==> src/rtl/md_unit_param.sv <==
`default_nettype none
// +----------------------------------------------------------------------------+
// | md_unit_param: parametrised HI/LO multiply/divide unit for the E stage.     |
// | Optional macro MD_FAST_DIV_EN selects a behavioural fixed-latency divider.  |
// | Revision: 1.0 - initial release                                            |
// +----------------------------------------------------------------------------+
module md_unit_param #(
  parameter int WIDTH   = 32,
  parameter int MUL_LAT = 5,
  parameter int DIV_LAT = 10
) (
  input  logic             clk,
  input  logic             reset,
  input  logic             req,
  input  logic [3:0]       md_sel,
  input  logic [WIDTH-1:0] d1,
  input  logic [WIDTH-1:0] d2,
  output logic             md_busy,
  output logic             md_stall,
  output logic [WIDTH-1:0] md_out
);

  localparam int c_lat_max = (WIDTH > MUL_LAT) ? ((WIDTH > DIV_LAT) ? WIDTH : DIV_LAT)
                                               : ((MUL_LAT > DIV_LAT) ? MUL_LAT : DIV_LAT);
  localparam int c_cw = $clog2(c_lat_max + 1);
  localparam logic [c_cw-1:0] c_mul_cnt = c_cw'(MUL_LAT);
  localparam logic [c_cw-1:0] c_one     = c_cw'(1);
`ifdef MD_FAST_DIV_EN
  localparam logic [c_cw-1:0] c_div_cnt = c_cw'(DIV_LAT);
`else
  localparam logic [c_cw-1:0] c_div_cnt = c_cw'(WIDTH);
`endif

  localparam logic [3:0] c_op_mult  = 4'd1;
  localparam logic [3:0] c_op_multu = 4'd2;
  localparam logic [3:0] c_op_div   = 4'd3;
  localparam logic [3:0] c_op_divu  = 4'd4;
  localparam logic [3:0] c_op_mfhi  = 4'd5;
  localparam logic [3:0] c_op_mflo  = 4'd6;
  localparam logic [3:0] c_op_mthi  = 4'd7;
  localparam logic [3:0] c_op_mtlo  = 4'd8;
  localparam logic [3:0] c_op_madd  = 4'd9;
  localparam logic [3:0] c_op_maddu = 4'd10;
  localparam logic [3:0] c_op_msub  = 4'd11;
  localparam logic [3:0] c_op_msubu = 4'd12;

  typedef enum logic [1:0] {
    S_IDLE = 2'd0,
    S_MUL  = 2'd1,
    S_DIV  = 2'd2,
    S_FIX  = 2'd3
  } state_t;

  state_t r_state, w_state_nxt;

  logic [WIDTH-1:0]   r_hi, r_lo;
  logic [2*WIDTH-1:0] r_tmp;
  logic [c_cw-1:0]    r_cnt;
  logic               r_busy;

  logic w_accept, w_is_mul, w_is_div, w_signed, w_last, w_dz, w_d1_neg;

  assign w_accept = (r_state == S_IDLE) && !req;
  assign w_last   = (r_cnt == c_one);
  assign w_dz     = (d2 == '0);
  assign w_d1_neg = w_signed & d1[WIDTH-1];

  always_comb begin
    w_is_mul = 1'b0;
    w_is_div = 1'b0;
    w_signed = 1'b0;
    case (md_sel)
      c_op_mult:  begin w_is_mul = 1'b1; w_signed = 1'b1; end
      c_op_multu: w_is_mul = 1'b1;
      c_op_div:   begin w_is_div = 1'b1; w_signed = 1'b1; end
      c_op_divu:  w_is_div = 1'b1;
      c_op_madd:  begin w_is_mul = 1'b1; w_signed = 1'b1; end
      c_op_maddu: w_is_mul = 1'b1;
      c_op_msub:  begin w_is_mul = 1'b1; w_signed = 1'b1; end
      c_op_msubu: w_is_mul = 1'b1;
      default:    ;
    endcase
  end

  // Sign/zero-extend to 2*WIDTH so one unsigned multiplier serves both flavours.
  logic [2*WIDTH-1:0] w_ext1, w_ext2, w_prod, w_hilo, w_mul_res;
  assign w_ext1 = {{WIDTH{w_d1_neg}}, d1};
  assign w_ext2 = {{WIDTH{w_signed & d2[WIDTH-1]}}, d2};
  assign w_prod = w_ext1 * w_ext2;
  assign w_hilo = {r_hi, r_lo};

  always_comb begin
    w_mul_res = w_prod;
    case (md_sel)
      c_op_madd, c_op_maddu: w_mul_res = w_hilo + w_prod;
      c_op_msub, c_op_msubu: w_mul_res = w_hilo - w_prod;
      default:               ;
    endcase
  end

`ifdef MD_FAST_DIV_EN
  // Substitute a safe divisor so the behavioural operators never see /0 or MIN/-1.
  logic               w_ovf;
  logic [WIDTH-1:0]   w_dvs_safe, w_uq, w_ur, w_q, w_r;
  logic signed [WIDTH-1:0] w_sq, w_sr;

  assign w_ovf      = w_signed && (d1 == {1'b1, {(WIDTH-1){1'b0}}}) && (d2 == '1);
  assign w_dvs_safe = (w_dz || w_ovf) ? {{(WIDTH-1){1'b0}}, 1'b1} : d2;
  assign w_sq       = $signed(d1) / $signed(w_dvs_safe);
  assign w_sr       = $signed(d1) % $signed(w_dvs_safe);
  assign w_uq       = d1 / w_dvs_safe;
  assign w_ur       = d1 % w_dvs_safe;

  always_comb begin
    w_q = w_uq;
    w_r = w_ur;
    if (w_dz) begin
      w_q = '1;
      w_r = d1;
    end else if (w_ovf) begin
      w_q = d1;
      w_r = '0;
    end else if (w_signed) begin
      w_q = w_sq;
      w_r = w_sr;
    end
  end
`else
  // r_tmp holds {remainder, dividend/quotient}; quotient bits shift in at the LSB.
  logic             r_q_neg, r_r_neg;
  logic [WIDTH-1:0] r_dvs, w_dividend, w_divisor;
  logic [WIDTH:0]   w_shift, w_diff;
  logic             w_ge;

  assign w_dividend = (w_d1_neg && !w_dz) ? -d1 : d1;
  assign w_divisor  = (w_signed && d2[WIDTH-1]) ? -d2 : d2;
  assign w_shift    = {r_tmp[2*WIDTH-1:WIDTH], r_tmp[WIDTH-1]};
  assign w_diff     = w_shift - {1'b0, r_dvs};
  assign w_ge       = ~w_diff[WIDTH];
`endif

  always_comb begin
    w_state_nxt = r_state;
    case (r_state)
      S_IDLE: begin
        if (w_accept && w_is_mul)      w_state_nxt = S_MUL;
        else if (w_accept && w_is_div) w_state_nxt = S_DIV;
      end
      S_MUL: if (w_last) w_state_nxt = S_IDLE;
`ifdef MD_FAST_DIV_EN
      S_DIV: if (w_last) w_state_nxt = S_IDLE;
`else
      S_DIV: if (w_last) w_state_nxt = S_FIX;
`endif
      S_FIX:   w_state_nxt = S_IDLE;
      default: w_state_nxt = S_IDLE;
    endcase
  end

  always_ff @(posedge clk or negedge reset) begin
    if (!reset) begin
      r_state <= S_IDLE;
      r_busy  <= 1'b0;
    end else begin
      r_state <= w_state_nxt;
      r_busy  <= (w_state_nxt != S_IDLE);
    end
  end

  always_ff @(posedge clk or negedge reset) begin
    if (!reset) begin
      r_hi    <= '0;
      r_lo    <= '0;
      r_tmp   <= '0;
      r_cnt   <= '0;
`ifndef MD_FAST_DIV_EN
      r_dvs   <= '0;
      r_q_neg <= 1'b0;
      r_r_neg <= 1'b0;
`endif
    end else begin
      case (r_state)
        S_IDLE: begin
          if (w_accept) begin
            if (w_is_mul) begin
              r_tmp <= w_mul_res;
              r_cnt <= c_mul_cnt;
            end else if (w_is_div) begin
              r_cnt <= c_div_cnt;
`ifdef MD_FAST_DIV_EN
              r_tmp <= {w_r, w_q};
`else
              // Divide by zero keeps the raw dividend and skips sign fixup.
              r_tmp   <= {{WIDTH{1'b0}}, w_dividend};
              r_dvs   <= w_divisor;
              r_q_neg <= !w_dz && (w_d1_neg ^ (w_signed & d2[WIDTH-1]));
              r_r_neg <= !w_dz && w_d1_neg;
`endif
            end else if (md_sel == c_op_mthi) begin
              r_hi <= d1;
            end else if (md_sel == c_op_mtlo) begin
              r_lo <= d1;
            end
          end
        end
        S_MUL: begin
          r_cnt <= r_cnt - c_one;
          if (w_last) {r_hi, r_lo} <= r_tmp;
        end
        S_DIV: begin
          r_cnt <= r_cnt - c_one;
`ifdef MD_FAST_DIV_EN
          if (w_last) {r_hi, r_lo} <= r_tmp;
`else
          r_tmp[2*WIDTH-1:WIDTH] <= w_ge ? w_diff[WIDTH-1:0] : w_shift[WIDTH-1:0];
          r_tmp[WIDTH-1:0]       <= {r_tmp[WIDTH-2:0], w_ge};
`endif
        end
        S_FIX: begin
`ifndef MD_FAST_DIV_EN
          r_lo <= r_q_neg ? -r_tmp[WIDTH-1:0] : r_tmp[WIDTH-1:0];
          r_hi <= r_r_neg ? -r_tmp[2*WIDTH-1:WIDTH] : r_tmp[2*WIDTH-1:WIDTH];
`endif
        end
        default: ;
      endcase
    end
  end

  assign md_busy  = r_busy;
  assign md_stall = r_busy & (md_sel != 4'd0);

  always_comb begin
    md_out = '0;
    case (md_sel)
      c_op_mfhi: md_out = r_hi;
      c_op_mflo: md_out = r_lo;
      default:   ;
    endcase
  end

endmodule
`default_nettype wire

==> config.mk <==
export PLATFORM = asap7
export DESIGN_NAME = md_unit_param
export DESIGN_NICKNAME = d
export VERILOG_FILES = /design/src/rtl/md_unit_param.sv
export SDC_FILE = /design/constraint.sdc
export NUM_CORES = 2
export LEC_CHECK = 0
export ABC_AREA = 1
export ABC_CLOCK_PERIOD_IN_PS = 3490
export BUFFER_PORTS_ARGS = -buffer_cell BUFx2_ASAP7_75t_R
export CAP_MARGIN = 25
export CORE_MARGIN = 1.5
export CORE_UTILIZATION = 40
export CORNER = TC
export CTS_CLUSTER_DIAMETER = 10
export DETAILED_ROUTE_END_ITERATION = 10
export GPL_TIMING_DRIVEN = 0
export MAX_ROUTING_LAYER = M5
export PLACE_DENSITY = 0.57
export SLEW_MARGIN = 20
export SYNTH_ARGS = -nofsm -noshare
export SYNTH_HDL_FRONTEND = slang
export SYNTH_SLANG_ARGS = --single-unit
==> constraint.sdc <==
# times in ps, capacitances in fF
create_clock -name clk -period 3490 [get_ports clk]
set_input_delay 0 -clock clk [delete_from_list [all_inputs] [get_ports clk]]
set_output_delay 0 -clock clk [all_outputs]
set_load 0.5 [all_outputs]
==> reports/metrics.yaml <==
run_status:
  status: "complete, no violations"
timing:
  worst_slack_ps: 1740
  min_period_ps: 1750
  finalHoldViolations: 0
  rsz0062_at_grt: "false"
  relSlewSlack_pct: 35.2
  drv_slew: 0
  skew_ps: 19.1
  worst_pin_slew_ps: 207
  period_share_pct: 50.1
  setup_viol: 0
  fin_tns_setup_ps: 0
  fmax_ghz: 0.572
synthesis:
  synth_top_flop_cell: "DFFASRHQNx1"
  synthArstFlopShare_pct: 100
  avgSynthCellArea_um2: 0.104
  synthAdderAreaFrac_pct: 24.0
  synth_comb_area_leader: "simple AND/OR/NAND/NOR gates"
  synth_seq_area_share_pct: 7.29
  synth_cells: 8545
  synth_compound_area_share_pct: 18.5
  yosys_warnings: 1
  ys_ff_latch: 171
  synthXorXnorAreaFrac_pct: 9.75
  yosysUniqueCellTypes: 46
  synthSimpleGateAreaFrac_pct: 25.5
  post_synth_instance_area_um2: 889
critical_path:
  ff2ff_setup_slack_ps: 2606
  r2r_start: "r_lo[0]"
  r2r.worst_path.cells: 35
  regToRegEndpoint: "r_tmp[59]"
  worstSetupPathType: "in2reg"
  cp-start-kind: "input port"
  crit_top_cell: "INVx1"
  critPathRequiredTime_ps: 3537
  critPathSlowestCell: "FAx1"
  cp.arrival_ps: 1797
  path_max_fanout: 10
  cpPeakStageDelay_ps: 153
  cp-end-kind: "flip-flop"
clock_tree:
  clock_latency_ps: 78
  ctsRootBufferMaster: "BUFx16f"
  cts_made_buffers: 17
  cts_buffer_depth: 2
  htreeDepth: 4
  path_clk_slew_ps: 14
  cts.sinks: 171
  cts_resized: 0
  cts_tree: "done"
placed_design:
  dp_slack_ps: 1693
  portBuffers: 61
  dpl.hpwl_mm: 26.2
  place_congestion: 0.761
detailed_routing:
  first_pass_iters: 4
  wirelength_mm: 30.2
  routed-via-count: 71400
  antenna_left: 0
  drt_iter0_markers: 1862
  wl_per_cell_um: 3.26
  drc_errors: 0
  viasPerCell: 7.72
finish:
  fillers: 12200
  fin_nets: 9915
  antenna_cells: 0
  area_growth_pct: 3.99
  drive_gt1_share_pct: 29.7
global_routing:
  grt_max_degree: 46
  gr-usage-all-layers_pct: 18.7
  grt_pass1_wl_mm: 42.5
  gr-total-overflow: 0
  grt_pass1_vias: 63600
hold_path:
  worst_hold_startpoint: "d1[5]"
  hold_end: "r_tmp[5]"
  worstHoldPathCells: 5
  hp-class: "in2reg"
floorplan:
  io_pins: 105
  die_w_um: 50.1
  row_count: 174
  die_y_um: 50.1
  design.core.area_mm2: 0.00221
  dieArea_mm2: 0.00251
  start_util_pct: 40.2
job:
  drv_cap: 0
[timing repair]
item / in CTS / in global routing
setup endpoints to repair: 0 / 0
setup buffers: 0 / 0
hold buffers: 8 / 0
endpoints found under the hold margin: 89 / 0
[layout make-up]
| type | instances | area, µm² | share of cell area (%) |
|---|---|---|---|
| Multi-Input combinational cell | 5602 | 691 | 74.7 |
| Inverter | 2373 | 104 | 11.2 |
| Sequential cell | 171 | 64.8 | 7.01 |
| Buffer | 398 | 29.4 | 3.18 |
| Tap cell | 436 | 12.7 | 1.38 |
| Clock buffer | 27 | 8.54 | 0.924 |
| Tie cell | 171 | 7.48 | 0.809 |
| Timing Repair Buffer | 72 | 6.42 | 0.694 |
| Clock inverter | 4 | 0.350 | 0.0378 |
[synth_stat cells, types with 9 or more instances]
cell            n  area [µm²]
INVx1        2366         103
AND2x2       1269         111
FAx1         1038         212
AO21x1        506        44.3
NOR2x1        500        43.7
XOR2x2        461        73.9
BUFx2         390        28.4
NAND2x1       366        32.0
OAI21x1       295        34.4
AOI21x1       276        32.2
OA21x2        190        19.4
DFFASRHQNx1   171        64.8
AND3x1        130        11.4
OR3x1          95        8.31
XNOR2x2        74        11.9
AOI22x1        63        9.19
AO32x1         54        6.30
NAND3x1        43        6.90
OA211x2        42        4.90
AO22x1         39        5.12
NOR3x1         29        4.65
OAI22x1        27        3.94
OR2x2          17        1.49
OA22x2         15        2.19
NOR2x2         11        1.60
AO221x1        10        1.46
MAJx2           9        1.18
[through the flow]
step                cell area, µm²  std cells  hold WS (ps)  utilization (%)
floorplan                      897       8715         -21.2                -
global placement               914       9212          56.5             41.3
detailed placement             915       9215          4.23             41.4
CTS                            925       9254        0.0133             41.8
global route                   925       9254          2.10             41.8
finish                         925       9254          1.24             41.8
[kinds of logic (layout without fill, tap and decap cells)]
family,Yosys count,in the layout
xor+xnor,540,540
buf+inv,2771,2874
compound gates,1521,1521
fa+ha+maj,1047,1047
other cells,1,171
flops,171,171
simple gates,2494,2494
[placed cells by master, fill, tap and decap left out, drive strengths merged, types with 3 or more instances in the layout]
cell / instances
AND3: 130
OAI22: 27
AO221: 10
NAND2: 374
BUF: 497
MAJ: 9
NAND3: 51
AND5: 3
AOI221: 3
AO21: 506
OA21: 190
OA22: 15
AND4: 6
XOR2: 464
AND2: 1270
NOR3: 32
AOI22: 63
XNOR2: 76
OAI21: 295
INV: 2377
AOI21: 276
DFFASRHQN: 171
AO32: 54
OR3: 95
FA: 1038
OR4: 3
OA211: 42
AO22: 39
NOR2: 511
TIEHI: 171
OR2: 17
[worst max-delay path by stage]
stage / startpoint / endpoint / cells after the start
6_report: md_sel[0] / r_tmp[63] / 47
3_5_place_dp: md_sel[0] / r_tmp[63] / 47
4_1_cts: md_sel[0] / r_tmp[63] / 47
3_3_place_gp: md_sel[0] / r_tmp[59] / 46
5_1_grt: md_sel[0] / r_tmp[59] / 45
2_1_floorplan: md_sel[0] / r_tmp[62] / 48
[state kept, by name (all words and copies together), names as in the netlist]
signal / cells
r_tmp: 64
r_dvs: 32
r_hi: 32
r_lo: 32
r_cnt: 6
r_state: 2
md_busy: 1
r_q_neg: 1
r_r_neg: 1
[per-layer routing]
| layer | wire length [µm] | vias to the layer above | track usage, % | part of all wire (%) |
|---|---|---|---|---|
| M1 | - | 23300 | - | - |
| M2 | 10100 | 42000 | 33.3 | 33 |
| M3 | 15100 | 5737 | 30.2 | 50 |
| M4 | 4240 | 363 | 3.76 | 14 |
| M5 | 797 | 0 | 2.26 | 2.6 |
| M6 | 0 | 0 | - | 0 |
| M7 | 0 | - | - | 0 |
[worst max-delay path, delay by kind of cell]
kind / cells / cell delay (ps)
AO/OA/AOI/OAI: 7 / 140
XOR/XNOR: 3 / 161
adder cells (fa/ha/maj): 7 / 503
buffers and inverters: 14 / 490
AND/OR/NAND/NOR: 16 / 445
Power is left out: the tool's default activity adds up to more than one toggle a clock period on the data nets, which glitch-free logic cannot reach.
